Note: the PDK is modified. The flow below ran on ASAP7 with modified .lib files, in which the cells' delays, pin capacitances and power were randomly rescaled. The results are therefore not those of the original ASAP7. The other PDK files (.lef, .gds, wire RC) are unchanged.

`src/rtl/vec_pair_writer.sv`:
```
// vec_pair_writer: accepts a valid/ready stream of (A, B) element pairs and writes
// each pair at the same sequential address into the mem1/mem2 write ports. One
// start command loads one image of DEPTH words, then pulses loading_done.
module vec_pair_writer #(
    parameter int unsigned DATA_WIDTH   = 8,
    parameter int unsigned VECTOR_WIDTH = 4,
    parameter int unsigned DEPTH        = VECTOR_WIDTH * DATA_WIDTH,
    parameter int unsigned ADDR_WIDTH   = 5
) (
    input  logic                  clk,
    input  logic                  rst_n,
    input  logic                  start_loading,
    input  logic                  s_valid,
    output logic                  s_ready,
    input  logic [DATA_WIDTH-1:0] s_data_a,
    input  logic [DATA_WIDTH-1:0] s_data_b,
    input  logic                  s_last,
    output logic                  wr_en_mem1,
    output logic                  wr_en_mem2,
    output logic [ADDR_WIDTH-1:0] wr_addr_mem1,
    output logic [ADDR_WIDTH-1:0] wr_addr_mem2,
    output logic [DATA_WIDTH-1:0] wr_data_mem1,
    output logic [DATA_WIDTH-1:0] wr_data_mem2,
    output logic                  busy,
    output logic                  loading_done,
    output logic                  short_err,
    output logic [2:0]            element_count,
    output logic [ADDR_WIDTH:0]   words_written
);

    localparam logic [1:0] StIdle = 2'd0;
    localparam logic [1:0] StLoad = 2'd1;
    localparam logic [1:0] StDone = 2'd2;

    localparam logic [ADDR_WIDTH-1:0] LastAddr = ADDR_WIDTH'(DEPTH - 1);
    localparam logic [2:0]            LastElem = 3'(VECTOR_WIDTH - 1);

    logic [1:0]            state_q, state_d;
    logic [ADDR_WIDTH-1:0] addr_q, addr_d;          // address of the next accepted pair
    logic [2:0]            elem_q, elem_d;          // vector index of the next accepted pair
    logic                  wr_en_q, wr_en_d;
    logic [ADDR_WIDTH-1:0] wr_addr_q, wr_addr_d;
    logic [DATA_WIDTH-1:0] wr_data_a_q, wr_data_a_d;
    logic [DATA_WIDTH-1:0] wr_data_b_q, wr_data_b_d;
    logic [2:0]            elem_cnt_q, elem_cnt_d;
    logic [ADDR_WIDTH:0]   words_q, words_d;
    logic                  short_err_q, short_err_d;
    logic                  done_q, done_d;
    logic                  xfer;

    assign s_ready = (state_q == StLoad);
    assign busy    = (state_q != StIdle);
    assign xfer    = s_valid & s_ready;

    // Next-state logic: control FSM, address counter and registered write port
    always_comb begin
        state_d     = state_q;
        addr_d      = addr_q;
        elem_d      = elem_q;
        wr_en_d     = 1'b0;
        wr_addr_d   = wr_addr_q;
        wr_data_a_d = wr_data_a_q;
        wr_data_b_d = wr_data_b_q;
        elem_cnt_d  = elem_cnt_q;
        words_d     = words_q;
        short_err_d = short_err_q;
        done_d      = 1'b0;

        unique case (state_q)
            StIdle: begin
                addr_d     = '0;
                elem_d     = '0;
                elem_cnt_d = '0;
                // Status of the previous load stays visible until a new start is taken
                if (start_loading) begin
                    state_d     = StLoad;
                    words_d     = '0;
                    short_err_d = 1'b0;
                end
            end
            StLoad: begin
                if (xfer) begin
                    wr_en_d     = 1'b1;
                    wr_addr_d   = addr_q;
                    wr_data_a_d = s_data_a;
                    wr_data_b_d = s_data_b;
                    elem_cnt_d  = elem_q;
                    elem_d      = (elem_q == LastElem) ? 3'd0 : elem_q + 3'd1;
                    words_d     = words_q + 1'b1;
                    // A full image ends the load whatever s_last says
                    if (addr_q == LastAddr) begin
                        state_d = StDone;
                    end else if (s_last) begin
                        short_err_d = 1'b1;
                        state_d     = StDone;
                    end else begin
                        addr_d = addr_q + 1'b1;
                    end
                end
            end
            StDone: begin
                state_d = StIdle;
                done_d  = 1'b1;
            end
            default: begin
                state_d = StIdle;
            end
        endcase
    end

    // State registers; asynchronous reset drops any write in flight
    always_ff @(posedge clk or negedge rst_n) begin
        if (!rst_n) begin
            state_q     <= StIdle;
            addr_q      <= '0;
            elem_q      <= '0;
            wr_en_q     <= 1'b0;
            wr_addr_q   <= '0;
            wr_data_a_q <= '0;
            wr_data_b_q <= '0;
            elem_cnt_q  <= '0;
            words_q     <= '0;
            short_err_q <= 1'b0;
            done_q      <= 1'b0;
        end else begin
            state_q     <= state_d;
            addr_q      <= addr_d;
            elem_q      <= elem_d;
            wr_en_q     <= wr_en_d;
            wr_addr_q   <= wr_addr_d;
            wr_data_a_q <= wr_data_a_d;
            wr_data_b_q <= wr_data_b_d;
            elem_cnt_q  <= elem_cnt_d;
            words_q     <= words_d;
            short_err_q <= short_err_d;
            done_q      <= done_d;
        end
    end

    assign wr_en_mem1    = wr_en_q;
    assign wr_en_mem2    = wr_en_q;
    assign wr_addr_mem1  = wr_addr_q;
    assign wr_addr_mem2  = wr_addr_q;
    assign wr_data_mem1  = wr_data_a_q;
    assign wr_data_mem2  = wr_data_b_q;
    assign element_count = elem_cnt_q;
    assign words_written = words_q;
    assign short_err     = short_err_q;
    assign loading_done  = done_q;

endmodule

```
`config.mk`:
```
export PLATFORM = asap7
export DESIGN_NAME = vec_pair_writer
export DESIGN_NICKNAME = d
export VERILOG_FILES = /design/src/rtl/vec_pair_writer.sv
export SDC_FILE = /design/constraint.sdc
export NUM_CORES = 1
export LEC_CHECK = 0
export BUFFER_PORTS_ARGS = -buffer_cell BUFx4_ASAP7_75t_R
export CELL_PAD_IN_SITES_DETAIL_PLACEMENT = 1
export CELL_PAD_IN_SITES_GLOBAL_PLACEMENT = 1
export CORE_MARGIN = 2
export CORE_UTILIZATION = 45
export CORNER = TC
export DETAILED_ROUTE_END_ITERATION = 10
export PLACE_DENSITY = 0.85
export REMOVE_ABC_BUFFERS = 1
export SYNTH_ARGS = -nofsm -noshare
export SYNTH_HDL_FRONTEND = slang
export SYNTH_SLANG_ARGS = --single-unit
export TC_NLDM_LIB_FILES = /design/modified/asap7sc7p5t_AO_RVT_TT_nldm_211120.lib /design/modified/asap7sc7p5t_INVBUF_RVT_TT_nldm_220122.lib /design/modified/asap7sc7p5t_OA_RVT_TT_nldm_211120.lib /design/modified/asap7sc7p5t_SIMPLE_RVT_TT_nldm_211120.lib /design/modified/asap7sc7p5t_SEQ_RVT_TT_nldm_220123.lib
```
`constraint.sdc`:
```
# times in ps, capacitances in fF
create_clock -name clk -period 670 [get_ports clk]
set_input_delay 67 -clock clk [delete_from_list [all_inputs] [get_ports clk]]
set_output_delay 67 -clock clk [all_outputs]
set_load 0.5 [all_outputs]
```
`asap7_excerpts/config.mk`:
```
# Some lines of asap7/config.mk
# The design's config.mk overrides what is set with ?=.
export DONT_USE_CELLS          = *x1p*_ASAP7* *xp*_ASAP7*
export DONT_USE_CELLS          += SDF* ICG*
export MIN_ROUTING_LAYER       ?= M2
export MIN_CLK_ROUTING_LAYER   ?= M4
export MAX_ROUTING_LAYER       ?= M7
```
`asap7_excerpts/tech.lef`:
```
# Some lines of asap7/lef/asap7_tech_1x_201209.lef
LAYER M2
  TYPE ROUTING ;
  DIRECTION HORIZONTAL ;
  WIDTH 0.018 ;
  PITCH 0.045 0.036 ;
END M2
LAYER M3
  TYPE ROUTING ;
  DIRECTION VERTICAL ;
  PITCH 0.036 ;
  WIDTH 0.018 ;
END M3
LAYER M4
  TYPE ROUTING ;
  DIRECTION HORIZONTAL ;
  PITCH 0.048 ;
  WIDTH 0.024 ;
END M4
LAYER M5
  TYPE ROUTING ;
  DIRECTION VERTICAL ;
  PITCH 0.048 ;
  WIDTH 0.024 ;
END M5
LAYER M6
  TYPE ROUTING ;
  DIRECTION HORIZONTAL ;
  PITCH 0.064 ;
  WIDTH 0.032 ;
END M6
LAYER M7
  TYPE ROUTING ;
  DIRECTION VERTICAL ;
  PITCH 0.064 ;
  WIDTH 0.032 ;
  TYPE ROUTING ;
  DIRECTION VERTICAL ;
END M7
# Some lines of asap7/lef/asap7sc7p5t_28_R_1x_220121a.lef
SITE asap7sc7p5t
  CLASS CORE ;
  SIZE 0.054 BY 0.270 ;
END asap7sc7p5t
```
`asap7_excerpts/setRC.tcl`:
```
# Some lines of asap7/setRC.tcl
# kohm/um and fF/um, for estimates until the routed wires are extracted.
set_layer_rc -layer M2 -resistance 4.62311E-02 -capacitance 1.84542E-01
set_layer_rc -layer M3 -resistance 3.63251E-02 -capacitance 1.53955E-01
set_layer_rc -layer M4 -resistance 2.03083E-02 -capacitance 1.89434E-01
set_layer_rc -layer M5 -resistance 1.93005E-02 -capacitance 1.71593E-01
set_layer_rc -layer M6 -resistance 1.18619E-02 -capacitance 1.76146E-01
set_layer_rc -layer M7 -resistance 1.25311E-02 -capacitance 1.47030E-01
set_wire_rc -signal -resistance 3.23151E-02 -capacitance 1.73323E-01
set_wire_rc -clock -resistance 5.13971E-02 -capacitance 1.44549E-01
```
`asap7_excerpts/modified/cells.lib`:
```
/* modified .lib: these are not the original PDK's values */
/* Excerpt of the modified library that the flow read. It holds, for a selection of cell families,
   the type with the most total area after synthesis. Some cells of the worst setup path after
   layout are included. Delay tables are given for some arcs of that path, cut to the rows and
   columns near its slews and loads. The other tables are samples, cut to their first index points.
   All files have the units and conditions of the first. Everything else is left out. */
/* /design/modified/asap7sc7p5t_AO_RVT_TT_nldm_211120.lib (modified) */
library (asap7sc7p5t_AO_RVT_TT_nldm_211120) {
  delay_model : table_lookup;
  capacitive_load_unit (1,ff);
  leakage_power_unit : "1pW";
  time_unit : "1ps";
  voltage_unit : "1V";
  nom_voltage : 0.7;
  lu_table_template (delay_template_7x7_x1) {
    variable_1 : input_net_transition;
    variable_2 : total_output_net_capacitance;
  }
  power_lut_template (power_template_7x7_x1) {
    variable_1 : input_transition_time;
    variable_2 : total_output_net_capacitance;
  }
  cell (AO21x1_ASAP7_75t_R) {
    area : 0.08748;
    leakage_power () {
      value : 70.3731;
    }
    pin (Y) {
      direction : output;
      function : "(A1 * A2) + (B)";
      timing () {
        related_pin : "A1";
        timing_sense : positive_unate;
        timing_type : combinational;
        cell_rise (delay_template_7x7_x1) {
          index_1 ("5, 10");
          index_2 ("0.72, 1.44, 2.88");
          values ( \
            "17.5016, 20.9368, 27.1787", \
            "18.6646, 22.098, 28.3343" \
          );
        }
      }
      internal_power () {
        related_pin : "B";
        when : "(!A1 * !A2)";
        rise_power (power_template_7x7_x1) {
          index_1 ("5, 10, 20");
          index_2 ("0.72, 1.44");
          values ( \
            "0.116233, 0.120895", \
            "0.111449, 0.115848", \
            "0.106761, 0.110469" \
          );
        }
      }
    }
    pin (A1) {
      direction : input;
      capacitance : 0.550465;
    }
    pin (A2) {
      direction : input;
      capacitance : 0.56432;
    }
    pin (B) {
      direction : input;
      capacitance : 0.56503;
    }
  }
}
/* /design/modified/asap7sc7p5t_INVBUF_RVT_TT_nldm_220122.lib (modified) */
library (asap7sc7p5t_INVBUF_RVT_TT_nldm_211120) {
  lu_table_template (delay_template_7x7_x1) {
    variable_1 : input_net_transition;
    variable_2 : total_output_net_capacitance;
  }
  power_lut_template (power_template_7x7_x1) {
    variable_1 : input_transition_time;
    variable_2 : total_output_net_capacitance;
  }
  cell (BUFx2_ASAP7_75t_R) {
    area : 0.0729;
    leakage_power () {
      value : 98.2267;
    }
    pin (Y) {
      direction : output;
      function : "A";
      timing () {
        related_pin : "A";
        timing_sense : positive_unate;
        timing_type : combinational;
        cell_rise (delay_template_7x7_x1) {
          index_1 ("5, 10");
          index_2 ("1.44, 2.88, 5.76");
          values ( \
            "20.3955, 24.3887, 31.5844", \
            "22.5365, 26.4457, 33.7733" \
          );
        }
      }
    }
    pin (A) {
      direction : input;
      capacitance : 0.560993;
    }
  }
  cell (INVx1_ASAP7_75t_R) {
    area : 0.04374;
    leakage_power () {
      value : 51.6704;
    }
    pin (Y) {
      direction : output;
      function : "!A";
      timing () {
        related_pin : "A";
        timing_sense : negative_unate;
        timing_type : combinational;
        cell_fall (delay_template_7x7_x1) {
          index_1 ("80, 160");
          index_2 ("2.88, 5.76");
          values ( \
            "50.1269, 71.1852", \
            "66.9919, 96.2297" \
          );
        }
      }
      internal_power () {
        related_pin : "A";
        rise_power (power_template_7x7_x1) {
          index_1 ("5, 10, 20");
          index_2 ("0.72, 1.44, 2.88");
          values ( \
            "0.116713, 0.119767, 0.12183", \
            "0.111588, 0.114468, 0.115351", \
            "0.10979, 0.111612, 0.115232" \
          );
        }
      }
    }
    pin (A) {
      direction : input;
      capacitance : 0.663323;
    }
  }
  cell (INVx3_ASAP7_75t_R) {
    area : 0.0729;
    pin (Y) {
      direction : output;
      function : "!A";
      timing () {
        related_pin : "A";
        timing_sense : negative_unate;
        timing_type : combinational;
        cell_rise (delay_template_7x7_x1) {
          index_1 ("40, 80, 160, 320");
          index_2 ("23.04, 46.08, 92.16");
          values ( \
            "71.9233, 117.468, 209.177", \
            "94.6163, 140.605, 231.931", \
            "130.342, 186.831, 278.618", \
            "178.701, 257.219, 369.825" \
          );
        }
      }
    }
    pin (A) {
      direction : input;
      capacitance : 1.89054;
    }
  }
}
/* /design/modified/asap7sc7p5t_OA_RVT_TT_nldm_211120.lib (modified) */
library (asap7sc7p5t_OA_RVT_TT_nldm_211120) {
  lu_table_template (delay_template_7x7_x1) {
    variable_1 : input_net_transition;
    variable_2 : total_output_net_capacitance;
  }
  cell (OA21x2_ASAP7_75t_R) {
    area : 0.10206;
    leakage_power () {
      value : 124.475;
    }
    pin (Y) {
      direction : output;
      function : "(A1 * B) + (A2 * B)";
      timing () {
        related_pin : "A2";
        timing_sense : positive_unate;
        timing_type : combinational;
        cell_rise (delay_template_7x7_x1) {
          index_1 ("20, 40");
          index_2 ("1.44, 2.88, 5.76");
          values ( \
            "31.8535, 36.5619, 44.6312", \
            "38.6815, 43.4544, 51.5837" \
          );
        }
      }
    }
    pin (A1) {
      direction : input;
      capacitance : 0.698902;
    }
    pin (A2) {
      direction : input;
      capacitance : 0.736963;
    }
    pin (B) {
      direction : input;
      capacitance : 0.721544;
    }
  }
}
/* /design/modified/asap7sc7p5t_SIMPLE_RVT_TT_nldm_211120.lib (modified) */
library (asap7sc7p5t_SIMPLE_RVT_TT_nldm_211120) {
  lu_table_template (delay_template_7x7_x1) {
    variable_1 : input_net_transition;
    variable_2 : total_output_net_capacitance;
  }
  cell (AND2x2_ASAP7_75t_R) {
    area : 0.08748;
    leakage_power () {
      value : 80.8844;
    }
    pin (Y) {
      direction : output;
      function : "(A * B)";
    }
    pin (A) {
      direction : input;
      capacitance : 0.594491;
    }
    pin (B) {
      direction : input;
      capacitance : 0.647376;
    }
  }
  cell (AND3x1_ASAP7_75t_R) {
    area : 0.08748;
    pin (Y) {
      direction : output;
      function : "(A * B * C)";
      timing () {
        related_pin : "B";
        timing_sense : positive_unate;
        timing_type : combinational;
        cell_rise (delay_template_7x7_x1) {
          index_1 ("160, 320");
          index_2 ("0.72, 1.44, 2.88");
          values ( \
            "69.6358, 76.0768, 86.779", \
            "87.2369, 94.363, 105.563" \
          );
        }
      }
    }
    pin (A) {
      direction : input;
      capacitance : 0.725399;
    }
    pin (B) {
      direction : input;
      capacitance : 0.680208;
    }
    pin (C) {
      direction : input;
      capacitance : 0.679317;
    }
  }
  cell (NAND2x1_ASAP7_75t_R) {
    area : 0.08748;
    leakage_power () {
      value : 74.8131;
    }
    pin (Y) {
      direction : output;
      function : "(!A) + (!B)";
      timing () {
        related_pin : "A";
        timing_sense : negative_unate;
        timing_type : combinational;
        cell_rise (delay_template_7x7_x1) {
          index_1 ("5, 10");
          index_2 ("0.72, 1.44");
          values ( \
            "16.292, 20.9458", \
            "18.9852, 23.7918" \
          );
        }
      }
    }
    pin (A) {
      direction : input;
      capacitance : 1.03969;
    }
    pin (B) {
      direction : input;
      capacitance : 1.03985;
    }
  }
  cell (NOR2x1_ASAP7_75t_R) {
    area : 0.08748;
    leakage_power () {
      value : 87.8072;
    }
    pin (Y) {
      direction : output;
      function : "(!A * !B)";
      timing () {
        related_pin : "A";
        timing_sense : negative_unate;
        timing_type : combinational;
        cell_rise (delay_template_7x7_x1) {
          index_1 ("5, 10");
          index_2 ("0.72, 1.44, 2.88");
          values ( \
            "15.4786, 20.1577, 29.3757", \
            "17.9862, 22.7023, 31.9682" \
          );
        }
      }
    }
    pin (A) {
      direction : input;
      capacitance : 0.931265;
    }
    pin (B) {
      direction : input;
      capacitance : 0.945977;
    }
  }
  cell (OR3x1_ASAP7_75t_R) {
    area : 0.08748;
    leakage_power () {
      value : 78.0413;
    }
    pin (Y) {
      direction : output;
      function : "(A) + (B) + (C)";
    }
    pin (A) {
      direction : input;
      capacitance : 0.774877;
    }
    pin (B) {
      direction : input;
      capacitance : 0.724511;
    }
    pin (C) {
      direction : input;
      capacitance : 0.724886;
    }
  }
  cell (OR3x2_ASAP7_75t_R) {
    area : 0.10206;
    pin (Y) {
      direction : output;
      function : "(A) + (B) + (C)";
      timing () {
        related_pin : "A";
        timing_sense : positive_unate;
        timing_type : combinational;
        cell_fall (delay_template_7x7_x1) {
          index_1 ("40, 80");
          index_2 ("11.52, 23.04");
          values ( \
            "100.231, 131.087", \
            "116.679, 147.567" \
          );
        }
      }
    }
    pin (A) {
      direction : input;
      capacitance : 0.774813;
    }
    pin (B) {
      direction : input;
      capacitance : 0.721957;
    }
    pin (C) {
      direction : input;
      capacitance : 0.760416;
    }
  }
  cell (TIEHIx1_ASAP7_75t_R) {
    area : 0.04374;
    leakage_power () {
      value : 0.587478;
    }
    pin (H) {
      direction : output;
      function : "1";
    }
  }
}
/* /design/modified/asap7sc7p5t_SEQ_RVT_TT_nldm_220123.lib (modified) */
library (asap7sc7p5t_SEQ_RVT_TT_nldm_220123) {
  lu_table_template (delay_template_7x7) {
    variable_1 : input_net_transition;
    variable_2 : total_output_net_capacitance;
  }
  power_lut_template (passive_power_template_7x1) {
    variable_1 : input_transition_time;
  }
  cell (DFFASRHQNx1_ASAP7_75t_R) {
    area : 0.37908;
    leakage_power () {
      value : 294.326;
    }
    pin (QN) {
      direction : output;
      function : "IQN";
      timing () {
        related_pin : "CLK";
        timing_sense : non_unate;
        timing_type : rising_edge;
        cell_rise (delay_template_7x7) {
          index_1 ("40, 80, 160");
          index_2 ("5.76, 11.52, 23.04");
          values ( \
            "111.321, 141.422, 198.467", \
            "121.12, 151.243, 208.251", \
            "134.433, 164.496, 221.51" \
          );
        }
      }
    }
    pin (CLK) {
      direction : input;
      capacitance : 0.55085;
      internal_power () {
        when : "(!D * !RESETN * !SETN * !QN)";
        rise_power (passive_power_template_7x1) {
          index_1 ("5, 10");
          values ( \
            "0.18958, 0.187517" \
          );
        }
      }
    }
    pin (D) {
      direction : input;
      capacitance : 0.668398;
    }
    pin (RESETN) {
      direction : input;
      capacitance : 0.88035;
    }
    pin (SETN) {
      direction : input;
      capacitance : 1.28455;
    }
    ff (IQN,IQNN) {
      clear : "!SETN";
      clocked_on : "CLK";
      next_state : "!D";
      preset : "!RESETN";
    }
  }
}
```
Results with the modified .lib:
# Cells and area after synthesis, for the excerpt's cell types
# synth_cell_usage
cell_type	n	area_um2
DFFASRHQNx1	43	16.300
AO21x1	26	2.274
INVx1	43	1.881
AND2x2	19	1.662
OA21x2	15	1.531
BUFx2	10	0.729
AND3x1	7	0.612
NAND2x1	7	0.612
OR3x1	7	0.612
OR3x2	2	0.204
NOR2x1	2	0.175
INVx3	1	0.073
TIEHIx1	1	0.044
types not in the excerpt (16)	29	3.324
all cells	212	30.035

# Cell delays on the worst setup path of the routed design
# Loads are pin plus wire capacitance. Wire resistance can move a delay away from a plain table lookup.
# layout_path_start
kind	reg-to-reg
launch_clock_arrival_ps	68.9
# layout_path_arcs
cell_type	pins	edges	wire_delay_in_ps	input_slew_ps	output_load_fF	cell_delay_ps
DFFASRHQNx1	CLK to QN	rise to rise	0.0	54.1	10.30	137.9
INVx1	A to Y	rise to fall	0.9	131.2	3.17	63.5
OR3x2	A to Y	fall to fall	0.2	75.5	22.12	140.5
INVx3	A to Y	fall to rise	2.1	141.6	28.56	130.7
AND3x1	B to Y	rise to rise	7.3	181.6	0.79	72.6
OA21x2	A2 to Y	rise to rise	0.0	26.2	0.75	31.7
# layout_capture
arrival_time_ps	656.3
t_required_ps	726.6
setup_slack_ps	70.2

Results with the modified .lib:
==> run metrics <==
post-CTS sizing 0; first-pass GRT wire length 1090 um; FF+latch area 16.3 um2; worst-case clock buffer depth 2; RePlAce Congestion 0.520; Slew @ Worst Pin 183 ps; final setup vio count 0; initial cell density of the core 0.474; ANT nets after route 0; Tmin final 600 ps; root buffer cell BUFx2; Sink Count 43; RSZ-0062 raised after global routing false; Mapped Avg Cell Area 0.142 um2; Final Hold Violating Endpoints 0; Antenna Cells 0; Vias/cell 5.73; status complete, no violations; Slew HR 0.428; Worst Setup End Kind register; IO buf count 61; DR WL M3 307 um; clock tree from TritonCTS done; # H-tree levels 2; crit path launch type register; layout cell share with drive strength beyond 1 0.373; hold slack 4.74 ps; post-synthesis sequential area ratio 0.543; vias in the first global route 2088; clk_skew 7.48 ps; final max-slew violation count 0; Tcrit/Tclk final 0.895; postcts setup bufs 0; WL M4 82 um; peak supply drop 1.28 mV; synthesized cell area 30.0 um2; Chip Width 12.2 um; CP startpoint state_q[1]$_DFFE_PN0P_; Finished Cell Area 39.7 um2; FF-to-FF setup slack 70 ps; Die Ht 12.2 um; clock latency at the later pin of the worst-skew pair 70 ps; Post-CTS Hold Buffers 0; DR vias 2099; PD cells 5960 nW/um2; Area after DPL 38.6 um2; Reg2Reg Launch Point state_q[1]$_DFFE_PN0P_; Critical Path AT 656 ps; Syn Inst Count 212; Die ar. 148 um2; I/O Pins 62; Max-Cap Viols 0; Core ar. 63.4 um2; WL final 678 um; R2R depth 5; #FFs+latches synth 43; GR Overflow Total 0; Post-DP HPWL 536 um; largest net degree at the start of global routing 44; Iteration-0 DRC Markers 65; Hold Path Class in -> async; Peak Freq 1670 MHz; # rows 29; clock-pin slew on the worst setup and hold paths 54 ps; capturing point of the worst reg2reg path short_err$_DFFE_PN0P_; Total Routing Usage GR 0.0564; # nets final 328; worst setup path category reg -> reg; multi-input logic area 10.4 um2; Netlist cell types 29; TNS Setup 0 ps; Leak 0.0221 uW; Critical Path End short_err$_DFFE_PN0P_; Fillers 480; CP Data Required Time 727 ps; Synth Warn # 1; Area Overhead vs Synth 32.1%; final cell utilization of the core 0.626; DRC viols 0; wl on M2 262 um; Num CTS Buffers 5; Pre-Repair DR Iteration Count 2; WL/cell 1.85 um; CP Max Fanout 34
## cell type report
cell class                      count  area share
Clock buffer                        8      0.0272
Inverter                           46      0.0522
Multi-Input combinational cell    107       0.263
Sequential cell                    43       0.411
Tap cell                           58      0.0426
Tie cell                           43      0.0474
Timing Repair Buffer               61       0.157
## per-stage QoR
stage	worst slack, ps	power (uW)	cells
after floorplan	135	144	239
after global placement	85.3	186	358
after detailed placement	79.7	188	358
after CTS	72.3	239	366
after global routing	47.4	248	366
final	70.2	236	366
## worst min path at each step
| stage | endpoint | slack (ps) |
|---|---|---|
| 6_report | wr_data_mem1[3]$_DFFE_PN0P_ | 5 |
| 5_1_grt | wr_data_mem1[3]$_DFFE_PN0P_ | 2 |
| 4_1_cts | wr_addr_mem1[3]$_DFFE_PN0P_ | 9 |
| 3_5_place_dp | words_written[5]$_DFFE_PN0P_ | 75 |
| 3_3_place_gp | words_written[5]$_DFFE_PN0P_ | 75 |
| 2_1_floorplan | addr_q[0]$_DFFE_PN0P_ | 41 |
## layer usage
layer	GRT usage	part of all wire	vias to the layer above
M3	0.108	0.45	128
M2	0.126	0.39	1126
M6	0	0	0
M7	0	0	-
M5	0.0158	0.037	0
M1	-	-	814
M4	0.0273	0.12	31
## layout by cell type, fill, tap and decap left out, types with 2 or more instances in the layout
master and instances:
OAI22x1 2, TIEHIx1 43, OA22x2 2, BUFx2 6, INVx1 43, BUFx4 61, OAI21x1 3, OA211x2 2
INVx2 2, OR3x1 7, AND3x1 7, OA21x2 15, BUFx16f 2, DFFASRHQNx1 43, NOR2x1 2, AND2x2 19
AND4x1 3, OR3x2 2, AOI21x1 3, AO21x1 26, NAND2x1 7
## synthesized netlist by cell type, drive strengths merged
cell type	n	area share
OR5	1	0.0039
NAND2	7	0.020
OA21	15	0.051
AND3	7	0.020
AOI21	3	0.012
DFFASRHQN	43	0.54
TIEHI	1	0.0015
OR4	1	0.0034
OR3	9	0.027
AND4	3	0.010
OAI22	2	0.0097
NOR2	2	0.0058
AND5	1	0.0039
OA22	2	0.0097
INV	46	0.069
AO31	1	0.0078
AO21	26	0.076
OA211	2	0.0078
OAI21	3	0.012
AO32	1	0.0039
OR2	1	0.0029
BUF	15	0.040
AND2	20	0.060
## where the power goes
part / internal [uW] / total, uW / switching (uW)
registers: 64.1 / 81.2 / 17.1
clock network: 22.8 / 51.4 / 28.7
logic: 57.5 / 104 / 46.2
## sequential cells by signal, indices dropped and copies added (netlist names)
name and flops:
addr_q 5, elem_q 3, element_count 3, loading_done 1, short_err 1, state_q 2
words_written 6, wr_addr_mem1 5, wr_data_mem1 8, wr_data_mem2 8, wr_en_mem1 1
## critical path, cell delays in order, from the launching register on
cell and delay [ps]:
DFFASRHQNx1 138, INVx1 63, OR3x2 141, INVx3 131, AND3x1 73, OA21x2 32
## cells by family (layout without fill, tap and decap cells)
| group | after synthesis | in the layout | share of synthesized area |
|---|---|---|---|
| AO/OA/AOI/OAI | 55 | 55 | 0.189 |
| buffers and inverters | 61 | 115 | 0.109 |
| flip-flops | 43 | 43 | 0.543 |
| other | 1 | 43 | 0.00146 |
| AND/OR/NAND/NOR | 52 | 52 | 0.158 |
No activity file was read; power rests on OpenSTA's default activity.
